**src/rtl/riscv_pkg.sv**
```systemverilog
// Shared constants for the data-memory path: router FSM encoding,
// target select codes and the default memory map.
package riscv_pkg;

    localparam logic [1:0] ST_IDLE = 2'd0;
    localparam logic [1:0] ST_REQ  = 2'd1;
    localparam logic [1:0] ST_WAIT = 2'd2;
    localparam logic [1:0] ST_DONE = 2'd3;

    localparam logic [1:0] TGT_RAM  = 2'd0;
    localparam logic [1:0] TGT_IO   = 2'd1;
    localparam logic [1:0] TGT_NONE = 2'd2;

    localparam logic [31:0] DEF_RAM_BASE = 32'h0000_0000;
    localparam int          DEF_RAM_AW   = 12;
    localparam logic [31:0] DEF_IO_BASE  = 32'h1000_0000;
    localparam int          DEF_IO_AW    = 8;
    localparam int          DEF_TIMEOUT  = 15;

endpackage

```
**src/rtl/addr_decode.sv**
```systemverilog
// Maps a byte address onto the RAM window, the peripheral window or nothing.
// RAM is checked first so it wins if the windows were ever made to overlap.
module addr_decode
    import riscv_pkg::*;
#(
    parameter logic [31:0] RAM_BASE = DEF_RAM_BASE,
    parameter int          RAM_AW   = DEF_RAM_AW,
    parameter logic [31:0] IO_BASE  = DEF_IO_BASE,
    parameter int          IO_AW    = DEF_IO_AW
) (
    input  logic [31:0] addr,
    output logic [1:0]  tgt
);

    logic unused_addr;
    assign unused_addr = ^addr;

    always_comb begin
        tgt = TGT_NONE;
        if (addr[31:RAM_AW] == RAM_BASE[31:RAM_AW]) begin
            tgt = TGT_RAM;
        end else if (addr[31:IO_AW] == IO_BASE[31:IO_AW]) begin
            tgt = TGT_IO;
        end
    end

endmodule

```
**src/rtl/dmem_router.sv**
```systemverilog
// Steers one outstanding data-memory transaction to RAM or peripheral space
// and returns its response, covering unmapped addresses and timeouts.
module dmem_router
    import riscv_pkg::*;
#(
    parameter logic [31:0] RAM_BASE = DEF_RAM_BASE,
    parameter int          RAM_AW   = DEF_RAM_AW,
    parameter logic [31:0] IO_BASE  = DEF_IO_BASE,
    parameter int          IO_AW    = DEF_IO_AW,
    parameter int          TIMEOUT  = DEF_TIMEOUT
) (
    input  logic        clk,
    input  logic        rst,
    input  logic        req_valid,
    output logic        req_ready,
    input  logic [31:0] req_addr,
    input  logic        req_we,
    input  logic [31:0] req_wdata,
    input  logic [3:0]  req_wstrb,
    output logic        resp_valid,
    output logic [31:0] resp_rdata,
    output logic        resp_err,
    output logic        ram_valid,
    input  logic        ram_ready,
    output logic [31:0] ram_addr,
    output logic [31:0] ram_wdata,
    output logic        ram_we,
    output logic [3:0]  ram_wstrb,
    input  logic        ram_rvalid,
    input  logic [31:0] ram_rdata,
    output logic        io_valid,
    input  logic        io_ready,
    output logic [31:0] io_addr,
    output logic [31:0] io_wdata,
    output logic        io_we,
    output logic [3:0]  io_wstrb,
    input  logic        io_rvalid,
    input  logic [31:0] io_rdata
);

    localparam int CW = $clog2(TIMEOUT + 1);

    logic [1:0]    state_q, state_d;
    logic [1:0]    tgt_q, tgt_d;
    logic [31:0]   addr_q, addr_d;
    logic          we_q, we_d;
    logic [31:0]   wdata_q, wdata_d;
    logic [3:0]    wstrb_q, wstrb_d;
    logic [CW-1:0] cnt_q, cnt_d;
    logic [31:0]   rdata_q, rdata_d;
    logic          err_q, err_d;

    logic [1:0]  dec_tgt;
    logic        sel_ready;
    logic        sel_rvalid;
    logic [31:0] sel_rdata;
    logic        tmo;

    addr_decode #(
        .RAM_BASE (RAM_BASE),
        .RAM_AW   (RAM_AW),
        .IO_BASE  (IO_BASE),
        .IO_AW    (IO_AW)
    ) u_decode (
        .addr (req_addr),
        .tgt  (dec_tgt)
    );

    assign sel_ready  = (tgt_q == TGT_RAM) ? ram_ready  : io_ready;
    assign sel_rvalid = (tgt_q == TGT_RAM) ? ram_rvalid : io_rvalid;
    assign sel_rdata  = (tgt_q == TGT_RAM) ? ram_rdata  : io_rdata;

    // Fires on the last REQ/WAIT cycle, so DONE lands TIMEOUT+1 after accept
    assign tmo = (cnt_q == CW'(TIMEOUT - 1));

    always_comb begin
        state_d = state_q;
        tgt_d   = tgt_q;
        addr_d  = addr_q;
        we_d    = we_q;
        wdata_d = wdata_q;
        wstrb_d = wstrb_q;
        cnt_d   = cnt_q;
        rdata_d = rdata_q;
        err_d   = err_q;
        unique case (state_q)
            ST_IDLE: begin
                if (req_valid) begin
                    addr_d  = req_addr;
                    we_d    = req_we;
                    wdata_d = req_wdata;
                    wstrb_d = req_wstrb;
                    tgt_d   = dec_tgt;
                    cnt_d   = '0;
                    rdata_d = '0;
                    err_d   = (dec_tgt == TGT_NONE);
                    state_d = (dec_tgt == TGT_NONE) ? ST_DONE : ST_REQ;
                end
            end
            ST_REQ: begin
                cnt_d = cnt_q + CW'(1);
                if (tmo) begin
                    err_d   = 1'b1;
                    rdata_d = '0;
                    state_d = ST_DONE;
                end else if (sel_ready) begin
                    state_d = ST_WAIT;
                end
            end
            ST_WAIT: begin
                cnt_d = cnt_q + CW'(1);
                if (sel_rvalid) begin
                    rdata_d = we_q ? 32'h0 : sel_rdata;
                    err_d   = 1'b0;
                    state_d = ST_DONE;
                end else if (tmo) begin
                    err_d   = 1'b1;
                    rdata_d = '0;
                    state_d = ST_DONE;
                end
            end
            ST_DONE: begin
                state_d = ST_IDLE;
            end
            default: begin
                state_d = ST_IDLE;
            end
        endcase
    end

    always_ff @(posedge clk) begin
        if (rst) begin
            state_q <= ST_IDLE;
            tgt_q   <= TGT_NONE;
            addr_q  <= '0;
            we_q    <= 1'b0;
            wdata_q <= '0;
            wstrb_q <= '0;
            cnt_q   <= '0;
            rdata_q <= '0;
            err_q   <= 1'b0;
        end else begin
            state_q <= state_d;
            tgt_q   <= tgt_d;
            addr_q  <= addr_d;
            we_q    <= we_d;
            wdata_q <= wdata_d;
            wstrb_q <= wstrb_d;
            cnt_q   <= cnt_d;
            rdata_q <= rdata_d;
            err_q   <= err_d;
        end
    end

    assign req_ready  = (state_q == ST_IDLE);
    assign resp_valid = (state_q == ST_DONE);
    assign resp_rdata = resp_valid ? rdata_q : 32'h0;
    assign resp_err   = resp_valid & err_q;

    assign ram_valid = (state_q == ST_REQ) && (tgt_q == TGT_RAM);
    assign io_valid  = (state_q == ST_REQ) && (tgt_q == TGT_IO);

    assign ram_addr  = addr_q;
    assign ram_wdata = wdata_q;
    assign ram_we    = we_q;
    assign ram_wstrb = wstrb_q;
    assign io_addr   = addr_q;
    assign io_wdata  = wdata_q;
    assign io_we     = we_q;
    assign io_wstrb  = wstrb_q;

endmodule

```
**config.mk**
```make
export PLATFORM = asap7
export DESIGN_NAME = dmem_router
export DESIGN_NICKNAME = d
export VERILOG_FILES = /design/src/rtl/riscv_pkg.sv /design/src/rtl/addr_decode.sv /design/src/rtl/dmem_router.sv
export SDC_FILE = /design/constraint.sdc
export NUM_CORES = 1
export LEC_CHECK = 0
export BUFFER_PORTS_ARGS = -buffer_cell BUFx2_ASAP7_75t_R
export CORE_UTILIZATION = 45
export CORNER = TC
export DETAILED_ROUTE_END_ITERATION = 12
export PLACE_DENSITY = 0.82
export SLEW_MARGIN = 20
export SYNTH_ARGS = -nofsm -noshare
export SYNTH_HDL_FRONTEND = slang
export SYNTH_SLANG_ARGS = --single-unit
```
**constraint.sdc**
```tcl
# times in ps, capacitances in fF
create_clock -name clk -period 281 [get_ports clk]
set_input_delay 28.1 -clock clk [delete_from_list [all_inputs] [get_ports clk]]
set_output_delay 28.1 -clock clk [all_outputs]
set_load 2 [all_outputs]
```
# After elaboration in Yosys (flattened, before gate mapping)

Index checks and enable logic that the tools add are counted.

Register bits: 110
Input port bits: 140
Logic and storage cells: 57

Add/subtract/negate cells: 1
Eq/ne operators: 10
Muxes and demuxes: 24
Bitwise gates (word level): 1
Reduce and logical (&&, ||, !) cells: 12

Operator list:

| cell                                                              | count |
|---|---|
| 32-bit 2-to-1 mux                                                 | 6 |
| 32-bit one-hot mux with 3 select lines                            | 1 |
| 24-bit by 21-bit == test with 1-bit output, second input constant | 1 |
| 20-bit zero test                                                  | 1 |
| 2-bit 2-to-1 mux                                                  | 8 |
| 2-bit one-hot mux with 4 select lines                             | 1 |
| 4-bit one-hot mux with 2 select lines                             | 1 |
| 2-bit == test, second input constant                              | 3 |
| 3-bit inequality test, second input constant                      | 2 |
| 2-bit AND reduction                                               | 3 |
| 1-bit 2-to-1 mux                                                  | 5 |
| 4-bit by 1-bit adder with 4-bit output, second input constant     | 1 |
| 2-bit by 1-bit == test with 1-bit output, second input constant   | 2 |
| 4-bit == test, second input constant                              | 1 |
| 2-bit zero test                                                   | 2 |
| 4-bit 2-to-1 mux                                                  | 1 |
| 1-bit one-hot mux with 3 select lines                             | 1 |
| 3-bit AND reduction                                               | 1 |
| 3-bit nonzero test                                                | 1 |
| 1-bit logical AND                                                 | 2 |
| 2-bit inequality test, second input constant                      | 1 |
| 2-bit nonzero test                                                | 1 |
| 2-bit OR reduction                                                | 1 |
| 1-bit bitwise AND                                                 | 1 |

# Longest topological paths before layout

Gate-level depths: netlist (run 1).

Depth after elaboration: 7
Mapped depth: 7
Gate-level depth less buffers: 5

# Modules after synthesis

Synthesis (run 1) repeated with hierarchy kept, for this count alone.

Cells, all modules: 669
Area total of the unflattened synthesis: 80.205 um2

Modules (own cells, without submodules):

| module      | times used | cells an instance | area an instance (um2) | seq. area each (um2) |
|---|---|---|---|---|
| dmem_router | 1          | 658               | 79.082                 | 32.076 |
| addr_decode | 1          | 11                | 1.123                  | 0.000 |

# Worst setup path before layout (run 1)

No wires, ideal clock.

Path kind: reg-to-reg
Start: reg tgt_q[1]
End: reg rdata_q[22]
Library setup time: 15.7 ps
Arrival time: 233.7 ps
Setup slack: 31.6 ps
Cell stages (with the launch flop): 8
Path buffers: 2
Clock period less this slack: 249.4 ps
Cells stage by stage: DFFHQNx1 > BUFx6f > AND3x1 > AO21x2 > OAI21x1 > BUFx2 > AO32x1 > AND2x4

Word-level cells in the longest chain between the ends: 5
Elaborated cells on any way between the ends: 6

RTL lines:

| element                                    | line                                 | source |
|---|---|---|
| start, declared                            | dmem_router.sv:44                    | `logic [1:0] tgt_q, tgt_d;` |
| start signal, assigned                     | dmem_router.sv:144                   | `tgt_q <= tgt_d;` |
| 2-bit zero test (*)                        | dmem_router.sv:70, dmem_router.sv:71 |  |
| 32-bit 2-to-1 mux                          | dmem_router.sv:71                    | `assign sel_rdata = (tgt_q == TGT_RAM) ? ram_rdata : io_rdata;` |
| 32-bit 2-to-1 mux                          | dmem_router.sv:113                   | `rdata_d = we_q ? 32'h0 : sel_rdata;` |
| 32-bit 2-to-1 mux (*)                      | dmem_router.sv:112                   | `if (sel_rvalid) begin` |
| 32-bit one-hot mux with 3 select lines (*) | dmem_router.sv:86                    | `unique case (state_q)` |
| end signal, assigned                       | dmem_router.sv:150                   | `rdata_q <= rdata_d;` |
| end, declared                              | dmem_router.sv:50                    | `logic [31:0] rdata_q, rdata_d;` |

Mark *: on every way between the ends. The rest lies on a longest branch, timed or not.
A chain may end at the register's enable or synchronous reset.

# Worst setup path after layout (run 1)

Start: reg state_q[0]
End: out resp_rdata[18]

Word-level cells in the longest chain between the ends: 2

RTL lines:

| element                | line               | source |
|---|---|---|
| start, declared        | dmem_router.sv:43  | `logic [1:0] state_q, state_d;` |
| start signal, assigned | dmem_router.sv:143 | `state_q <= state_d;` |
| 2-bit == test          | dmem_router.sv:156 | `assign resp_valid = (state_q == ST_DONE);` |
| 32-bit 2-to-1 mux      | dmem_router.sv:157 | `assign resp_rdata = resp_valid ? rdata_q : 32'h0;` |
| end, declared          | dmem_router.sv:21  | `output logic [31:0] resp_rdata,` |

No other way between the ends.

==> impl_metrics.py, run 1 <==
metrics = {
    "status": {
        "status": "finished clean",
    },
    "drt": {
        "wl_per_cell_um": 1.97,
        "drtPass1Iterations": 4,
        "viasPerCell": 6.48,
        "drc": 0,
        "antenna_left": 0,
        "drtIter0Drc": 261,
        "vias": 7307,
        "wl_um": 2220,
    },
    "worst_setup_path": {
        "cp-start-kind": "flop",
        "crit_path_max_incr_delay_ps": 70,
        "crit_chain": "OR2x6 > INVx8 > BUFx12f > AND2x2 > BUFx6f",
        "worst-path-buf-inv": 3,
        "crit_slowest_cell": "DFFHQNx2",
        "crit_path_end_kind": "output port",
        "crit_type": "flop to output port",
        "path_delay_family": "flip-flops",
        "cp.required_ps": 253,
        "path_max_fanout": 8,
        "cp.arrival_ps": 245,
    },
    "timing": {
        "post-route-period-util": 0.973,
        "fin_ws_ps": 7.53,
        "fin_crit_ps": 273,
        "rsz0062_at_grt": "yes",
        "hold_violations": 0,
        "setup_viol": 0,
        "max_freq_ghz": 3.66,
        "maxSlewHeadroom": 0.763,
        "slew_viol_final": 0,
        "tightest_slew_ps": 75.9,
        "fin_skew_ps": 4.29,
    },
    "finish": {
        "area_delta_synth_final_pct": 36.6,
        "final_layout_size_suffix_gt1_frac": 0.650,
        "seqCellArea_um2": 32.1,
        "fin_util": 0.631,
        "multi_input_area_um2": 36.4,
        "fill_cells": 880,
        "layout_common_cells": "364 x BUFx2, 111 x INVx1, 109 x DFFHQNx1, 75 x OA211x2, 71 x OR2x2",
        "nets": 1164,
        "final_common_cell": "BUFx2",
        "antenna_cells": 0,
    },
    "grt": {
        "grt.total_usage": 0.105,
        "grt_pass1_vias": 6890,
        "grt_start_max_net_pins": 46,
        "overflow": 0,
        "grt_pass1_wl_um": 3340,
    },
    "synthesis": {
        "synth.area.top_cells": "DFFHQNx1 39%, OA211x2 11%, BUFx2 9.4%",
        "synth_top_area_cell": "DFFHQNx1",
        "synth.distinct_cells": 28,
        "synth_xor_xnor_area_share": 0.00389,
        "synth_flop_cell": "DFFHQNx1",
        "yosys.area_share.adder": 0,
        "yosys.area.top_type_share": 0.389,
        "synth_seq_cells": 110,
        "postSynthCellCount": 706,
        "syn-cell-area_um2": 82.4,
        "post_synth_and_or_nand_nor_area_fraction": 0.232,
        "yosysSeqAreaShare": 0.389,
        "synth_comb_area_leader": "simple AND/OR/NAND/NOR gates",
        "synth_compound_area_frac": 0.202,
        "synth_warnings": 1,
        "synth_async_sr_flop_share": 0,
        "avgSynthCellArea_um2": 0.117,
        "syn_nets": 846,
    },
    "min_path": {
        "min_path_type": "primary input to flop",
    },
    "power_and_ir_drop": {
        "power_density_mw_per_mm2": 10600,
        "static-leakage-power_nw": 117,
        "vdd_drop_max_mv": 3.90,
    },
    "floorplanning": {
        "dieArea_um2": 241,
        "coreArea_um2": 179,
        "ios": 315,
        "placementRows": 49,
        "die_w_um": 15.5,
        "die_h_um": 15.5,
        "start_util": 0.462,
    },
    "place": {
        "hpwl_um": 1550,
        "place_ws_ps": 30.2,
        "port_buffers": 314,
        "gp_congestion": 0.580,
    },
    "clocking": {
        "cts_buffer_depth": 2,
        "htree_levels": 3,
        "clk_latency_ps": 67,
        "cts_buffers": 9,
        "cts-root-buf": "BUFx4",
        "clock-sinks": 110,
        "cts_tree": "built",
        "cts.clk_slew.worst_paths_ps": 33,
    },
    "flow_run": {
        "cap_viol_max_count": 0,
    },
}
cell usage after synthesis (4+ instances only):
cell type	instances
INVx1	113
DFFHQNx1	110
BUFx2	106
OA211x2	75
OR2x2	72
AND2x2	57
AND3x1	41
AO21x1	38
AO32x1	32
AND2x4	11
BUFx3	7
NAND2x1	7
OR3x1	7
OR4x1	7
BUFx6f	4
cell families after synthesis:
logic type                after synthesis
DFF                                   110
buffers and inverters                 234
and+or+nand+nor                       208
xor gates and xnor gates                2
AOI/OAI and AO/OA                     152
metrics by stage:
step | instances | setup TNS [ps] | power [W] | hold WS (ps) | area, um^2
global placement | 1019 | 0 | 0.000905 | 50.1 | 101
CTS | 1110 | -29.1 | 0.00118 | 1.95 | 109
global route | 1127 | -74.7 | 0.00122 | 0.0302 | 113
finish | 1127 | 0 | 0.00119 | 4.24 | 113
detailed placement | 1019 | 0 | 0.000908 | 50.6 | 101
floorplan | 706 | 0 | 0.000817 | 22.8 | 82.4
timing repair:
| action | 4_1_cts | 5_1_grt |
|---|---|---|
| pin swaps | 1 | 1 |
| endpoints found under the hold margin | 72 | 12 |
| gates cloned | 2 | 1 |
| hold buffers | 71 | 12 |
| setup buffers | 2 | 4 |
| gates resized for setup | 7 | 73 |
| setup endpoints to repair | 34 | 35 |
power by group:
part	internal [W]	switching (W)	leakage [nW]	total (W)
registers	0.000518	0.0000134	24.7	0.000531
clock network	0.000110	0.000157	2.35	0.000267
logic	0.000210	0.000180	89.6	0.000390
layout make-up:
cell class              instances  area share
clock buffers                  12      0.0137
repair buffers                426       0.304
well taps                      98      0.0254
inverters                     115      0.0459
flip-flops and latches        110       0.285
clock inverters                 4     0.00285
multi-input cells             362       0.323
final timing paths:
| check | from | endpoint | slack, ps | cells past startpoint |
|---|---|---|---|---|
| setup / recovery | state_q[0]$_SDFFE_PP0P_ | resp_rdata[18] | 8 | 5 |
| hold reg to reg | cnt_q[3]$_SDFFE_PP0P_ | cnt_q[3]$_SDFFE_PP0P_ | 75 | 2 |
| hold / removal | req_wdata[31] | io_wdata[31]$_SDFFE_PP0P_ | 4 | 3 |
| setup reg to reg | state_q[0]$_SDFFE_PP0P_ | err_q$_SDFFE_PP0P_ | 16 | 7 |
per-layer routing:
metal	share of wire	up-vias	routed length, um	global-route usage
M1	-	2884	-	-
M2	0.35	3627	778	0.233
M3	0.44	625	986	0.194
M4	0.14	171	308	0.0483
M5	0.065	0	143	0.0435
M6	0	0	0	0
M7	0	-	0	0
sequential cells by signal (all words and copies together), names as in the netlist:
name and count:
cnt_q 4, err_q 1, io_wdata 32, state_q 2
io_wstrb 4, io_addr 32, tgt_q 2, rdata_q 32
io_we 1
worst register-to-register path: stages, from the launching register on:
cell	delay, ps
DFFHQNx2	67
BUFx6f	22
BUFx3	17
AND3x1	38
BUFx6f	34
AOI221x1	25
AO21x1	25
OA211x2	34
Power figures use the tool's default switching activity.
==> run 2, diff against run 1 <==
- CORE_MARGIN: default -> 2
- SYNTH_HIERARCHICAL: default -> 1
- SYNTH_MINIMUM_KEEP_SIZE: default -> 0
==> run 2 against run 1 <==
  * Via count up 6.4%
  * Clock skew up 2.5 ps
  * Final area up 3.5%
==> impl_metrics.py, run 2 <==
metrics = {
    "synthesis": {
        "synth_flop_cell": "DFFHQNx1",
        "syn_nets": 809,
        "yosysSeqAreaShare": 0.400,
        "yosys.area.top_type_share": 0.400,
        "syn-cell-area_um2": 80.2,
        "synth_warnings": 33,
        "avgSynthCellArea_um2": 0.120,
        "synth.area.top_cells": "DFFHQNx1 40%, OA211x2 11%, BUFx2 9.8%",
        "synth_top_area_cell": "DFFHQNx1",
        "postSynthCellCount": 669,
        "synth_async_sr_flop_share": 0,
        "yosys-top-cells-count": "110 x DFFHQNx1, 110 x INVx1, 108 x BUFx2",
        "synth_seq_cells": 110,
        "synth.distinct_cells": 38,
    },
    "finish": {
        "stdcell_count": 1147,
        "final_common_cell": "BUFx2",
        "area_delta_synth_final_pct": 45.4,
        "layout_common_cells": "429 x BUFx2, 108 x INVx1, 108 x DFFHQNx1, 73 x OA211x2, 72 x OR2x2",
        "nets": 1186,
        "antenna_cells": 0,
        "fin_util": 0.677,
        "finalInstanceArea_um2": 117,
        "final_layout_size_suffix_gt1_frac": 0.690,
    },
    "worst_setup_path": {
        "cp_num_cells": 5,
        "startpoint": "state_q[0]$_SDFFE_PP0P_",
        "cp.required_ps": 253,
        "crit_slowest_cell": "DFFHQNx2",
        "cp-start-kind": "flop",
        "crit_chain": "OR2x6 > INVx8 > BUFx12f > AND2x2 > BUFx6f",
        "r2r_start": "state_q[0]$_SDFFE_PP0P_",
        "rr_worst_depth": 7,
        "reg2reg_to": "rdata_q[24]$_SDFFE_PP0P_",
        "crit_end": "resp_rdata[4]",
        "cp.arrival_ps": 250,
        "path_max_fanout": 8,
        "crit_path_max_incr_delay_ps": 72,
        "path_delay_family": "flip-flops",
        "crit_path_end_kind": "output port",
        "crit_type": "flop to output port",
        "reg2reg_setup_slack_ps": 9,
        "worst-path-buf-inv": 3,
    },
    "place": {
        "hpwl_um": 1870,
        "dp.cells": 976,
        "port_buffers": 314,
        "gp_congestion": 0.559,
        "dpl-instance-area_um2": 98.2,
    },
    "power_and_ir_drop": {
        "static-leakage-power_nw": 120,
        "p_comb_frac": 0.372,
        "clockPowerShare": 0.220,
        "switching_share": 0.318,
        "p_seq_frac": 0.408,
        "power_density_mw_per_mm2": 11700,
        "intPower_w": 0.000927,
        "vdd_drop_max_mv": 4.16,
        "p_sw_w": 0.000433,
    },
    "drt": {
        "viasPerCell": 6.78,
        "drc": 0,
        "vias": 7775,
        "drtIter0Drc": 131,
        "wl_per_cell_um": 2.41,
        "wl_um": 2760,
        "drtPass1Iterations": 4,
        "antenna_left": 0,
    },
    "min_path": {
        "min_path_type": "primary input to flop",
    },
    "floorplanning": {
        "placementRows": 48,
        "ios": 315,
        "die_h_um": 17.4,
        "coreArea_um2": 172,
        "die_w_um": 17.4,
        "dieArea_um2": 301,
        "start_util": 0.466,
    },
    "timing": {
        "maxSlewHeadroom": 0.462,
        "fin_skew_ps": 6.83,
        "hold_violations": 0,
        "fin_crit_ps": 278,
        "max_freq_ghz": 3.60,
        "tightest_slew_ps": 172,
        "post-route-period-util": 0.989,
        "hold_ws_ps": 2.85,
        "rsz0062_at_grt": "yes",
        "slew_viol_final": 0,
        "setup_viol": 0,
    },
    "grt": {
        "grt_start_max_net_pins": 104,
        "grt_pass1_vias": 7009,
        "grt_pass1_wl_um": 3830,
        "grt.total_usage": 0.0992,
        "overflow": 0,
    },
    "clocking": {
        "htree_levels": 3,
        "cts_tree": "built",
        "cts.clk_slew.worst_paths_ps": 35,
        "cts_buffers": 9,
        "clock-sinks": 110,
        "clk_latency_ps": 70,
        "cts-root-buf": "BUFx4",
        "cts_buffer_depth": 2,
    },
    "status": {
        "status": "finished clean",
    },
    "flow_run": {
        "cap_viol_max_count": 0,
    },
}
## run 2: cell count changes after synthesis, sizes merged, moves of 3 or more
cell	change
AND2	-34
AND3	-3
AOI21	+3
INV	-4
NAND2	-3
NOR2	+3
## run 2: how the worst min path moves through the flow
stage | from | endpoint | slack, ps | cells past startpoint
5_1_grt | req_addr[21] | io_addr[21]$_SDFFE_PP0P_ | -0.5 | 3
3_3_place_gp | rst | cnt_q[3]$_SDFFE_PP0P_ | 57 | 2
3_5_place_dp | rst | cnt_q[3]$_SDFFE_PP0P_ | 57 | 2
2_1_floorplan | req_addr[0] | io_addr[0]$_SDFFE_PP0P_ | 48 | 1
4_1_cts | req_wdata[15] | io_wdata[15]$_SDFFE_PP0P_ | 0.03 | 3
6_report | req_addr[26] | io_addr[26]$_SDFFE_PP0P_ | 3 | 3
## run 2: metrics by stage
step | TNS (ps) | worst slack (ps) | power [W]
finish | 0 | 2.96 | 0.00136
global route | -94.9 | -5.13 | 0.00140
CTS | 0 | 0.0724 | 0.00134
floorplan | 0 | 27.2 | 0.000914
global placement | 0 | 20.5 | 0.00101
detailed placement | 0 | 18.9 | 0.00102
## run 2: area by class of cell
class / instances / area, um^2
flip-flops and latches: 110 / 32.1
clock buffers: 11 / 1.56
well taps: 96 / 2.80
fillers: 722 / 55.5
inverters: 111 / 5.00
clock inverters: 5 / 1.41
multi-input cells: 330 / 34.7
repair buffers: 484 / 39.0
## run 2: logic make-up (layout without fill, tap and decap cells)
family	count (synthesis)	in the layout	share of synthesized area
AND/OR/NAND/NOR	172	172	0.194
AO/OA/AOI/OAI	156	156	0.226
XOR/XNOR	2	2	0.00400
buffers and inverters	229	611	0.176
flip-flops	110	110	0.400
## run 2: timing repair
item                                    in CTS  in global routing
hold endpoints to repair                   108                 29
hold buffers                               117                 29
endpoints found under the setup margin      34                 35
resized for setup                           14                 87
cloned                                       1                  2
setup buffers                                5                  1
pin swaps                                    1                  1
## run 2: routing by layer
layer  up-vias  GRT usage  part of all wire  wire length [um]
M7           -          0                 0                 0
M6           0          0                 0                 0
M5           0     0.0481             0.076               210
M4         177     0.0617              0.16               435
M3         770      0.181              0.44              1220
M2        3926      0.199              0.33               898
M1        2902          -                 -                 -
## run 2: worst register-to-register path, stage delays in order, from the launching register on
cell	delay (ps)
DFFHQNx2	72
BUFx6f	25
BUFx3	23
AND2x4	24
AO21x2	28
AO211x2	26
BUFx10	28
AO32x2	48
## run 2: power by group through the flow
stage,Combinational (W),Sequential (W),Clock (W)
global placement,0.000436,0.000578,0
floorplan,0.000340,0.000574,0
finish,0.000505,0.000555,0.000299
detailed placement,0.000439,0.000578,0
global route,0.000526,0.000558,0.000313
CTS,0.000481,0.000556,0.000299
==> run 3, diff against run 2 <==
- BUFFER_PORTS_ARGS: -buffer_cell BUFx2_ASAP7_75t_R -> -buffer_cell BUFx4_ASAP7_75t_R
- SYNTH_HIERARCHICAL: 1 -> default
- SYNTH_MINIMUM_KEEP_SIZE: 0 -> default
==> run 3 against run 2 <==
  * Die area is 2.1% higher
  * Power decreased by 6.6%
  * Worst setup slack better by 0.52 ps
  * Highest routed layer unchanged
==> impl_metrics.py, run 3 (same netlist as run 1, synthesis figures left out) <==
metrics = {
    "worst_setup_path": {
        "cp.arrival_ps": 249,
        "path_delay_family": "flip-flops",
        "crit_chain": "OR2x6 > INVx8 > BUFx12f > AND2x4 > BUFx6f",
        "crit_path_end_kind": "output port",
        "crit_type": "flop to output port",
        "path_max_fanout": 8,
        "cp-start-kind": "flop",
        "reg2reg_setup_slack_ps": 5,
        "worst-path-buf-inv": 3,
        "cp.required_ps": 253,
        "crit_path_max_incr_delay_ps": 70,
        "crit_slowest_cell": "DFFHQNx2",
    },
    "clocking": {
        "cts_buffers": 9,
        "htree_levels": 3,
        "clk_latency_ps": 67,
        "cts_tree": "built",
        "cts-root-buf": "BUFx4",
        "cts.clk_slew.worst_paths_ps": 32,
        "clock-sinks": 110,
        "cts_buffer_depth": 2,
    },
    "finish": {
        "layout_common_cells": "288 x BUFx4, 111 x INVx1, 108 x DFFHQNx1, 75 x OA211x2",
        "nets": 1148,
        "antenna_cells": 0,
        "finalInstanceArea_um2": 123,
        "fin_util": 0.690,
        "area_delta_synth_final_pct": 49.0,
        "final_layout_size_suffix_gt1_frac": 0.647,
        "fill_cells": 837,
        "final_common_cell": "BUFx4",
    },
    "timing": {
        "post-route-period-util": 0.988,
        "setup_viol": 0,
        "rsz0062_at_grt": "yes",
        "slew_viol_final": 0,
        "max_freq_ghz": 3.60,
        "hold_violations": 0,
        "maxSlewHeadroom": 0.746,
        "fin_ws_ps": 3.48,
        "tightest_slew_ps": 81.2,
        "fin_crit_ps": 278,
        "fin_skew_ps": 4.49,
    },
    "floorplanning": {
        "die_w_um": 17.5,
        "coreArea_um2": 178,
        "die_h_um": 17.5,
        "dieArea_um2": 307,
        "placementRows": 49,
        "ios": 315,
        "start_util": 0.463,
    },
    "power_and_ir_drop": {
        "power_density_mw_per_mm2": 10300,
        "vdd_drop_max_mv": 3.37,
        "static-leakage-power_nw": 139,
    },
    "place": {
        "port_buffers": 314,
        "hpwl_um": 1900,
        "dpl-instance-area_um2": 110,
        "gp_congestion": 0.575,
        "place_ws_ps": 17.8,
    },
    "flow_run": {
        "cap_viol_max_count": 0,
    },
    "grt": {
        "grt.total_usage": 0.0979,
        "overflow": 0,
        "grt_start_max_net_pins": 50,
        "grt_pass1_wl_um": 3820,
        "grt_pass1_vias": 6831,
    },
    "drt": {
        "viasPerCell": 6.60,
        "drtIter0Drc": 164,
        "wl_m3_um": 1110,
        "drtPass1Iterations": 4,
        "antenna_left": 0,
        "drc": 0,
        "wl_m4_um": 411,
        "vias": 7338,
        "drt-m2-wl_um": 910,
        "wl_per_cell_um": 2.36,
        "wl_um": 2620,
    },
    "status": {
        "status": "finished clean",
    },
    "min_path": {
        "min_path_type": "primary input to flop",
    },
}
[run 3: changes by cell type in the layout (fill, tap and decap cells not counted), moves of 5 or more]
cell and delta:
BUFx2 -358, BUFx4 +279, AO32x1 +30, AO32x2 -29, AND2x4 +24, AND2x2 +10, BUFx6f +7, BUFx3 -6
BUFx4f +5
[run 3: final cells by class]
type | count | area [um^2] | area share
timing repair buffer | 410 | 42.3 | 0.344
multi-input combinational | 362 | 37.9 | 0.308
sequential | 110 | 32.1 | 0.261
inverter | 115 | 5.19 | 0.0423
tap | 98 | 2.86 | 0.0233
clock buffer | 11 | 1.56 | 0.0127
clock inverter | 5 | 0.962 | 0.00784
[run 3: per-layer routing]
| metal | up-vias | global-route usage | share of wire |
|---|---|---|---|
| M3 | 652 | 0.174 | 0.42 |
| M7 | - | 0 | 0 |
| M6 | 0 | 0 | 0 |
| M5 | 0 | 0.0418 | 0.071 |
| M2 | 3680 | 0.204 | 0.35 |
| M4 | 154 | 0.0640 | 0.16 |
| M1 | 2852 | - | - |
[run 3: what timing repair did]
item | 4_1_cts | 5_1_grt
pin swaps | 6 | 1
endpoints found under the hold margin | 72 | 1
gates cloned | 2 | 3
hold buffers | 70 | 1
setup buffers | 5 | 1
setup endpoints to repair | 36 | 36
resized for setup | 28 | 96
[run 3: tightest hold or removal path, delay by kind of cell]
kind                   cells  cell delay (ps)
and+or+nand+nor            1               17
buffers and inverters      1               26
AOI/OAI and AO/OA          1               22
[run 3: through the flow]
stage	cells	TNS (ps)	hold WS, ps	power, W
floorplan	706	0	22.8	0.000817
global placement	1013	0	53.2	0.000966
detailed placement	1013	0	53.8	0.000968
CTS	1106	-99.7	2.95	0.00127
global route	1111	-178	2.42	0.00131
finish	1111	0	6.85	0.00127
[run 3: where the power goes]
part / total, W / internal (W) / switching (W)
clock network: 0.000289 / 0.000121 / 0.000168
logic: 0.000450 / 0.000265 / 0.000184
registers: 0.000531 / 0.000517 / 0.0000138
total: 0.00127 / 0.000904 / 0.000366
[run 3: worst paths after layout]
check	startpoint	to	cells past startpoint
worst max-delay path	state_q[0]$_SDFFE_PP0P_	resp_rdata[26]	5
worst min-delay path	req_valid	state_q[1]$_SDFFE_PP0P_	3
worst max register to register	state_q[1]$_SDFFE_PP0P_	rdata_q[28]$_SDFFE_PP0P_	6
worst min register to register	cnt_q[3]$_SDFFE_PP0P_	cnt_q[3]$_SDFFE_PP0P_	2
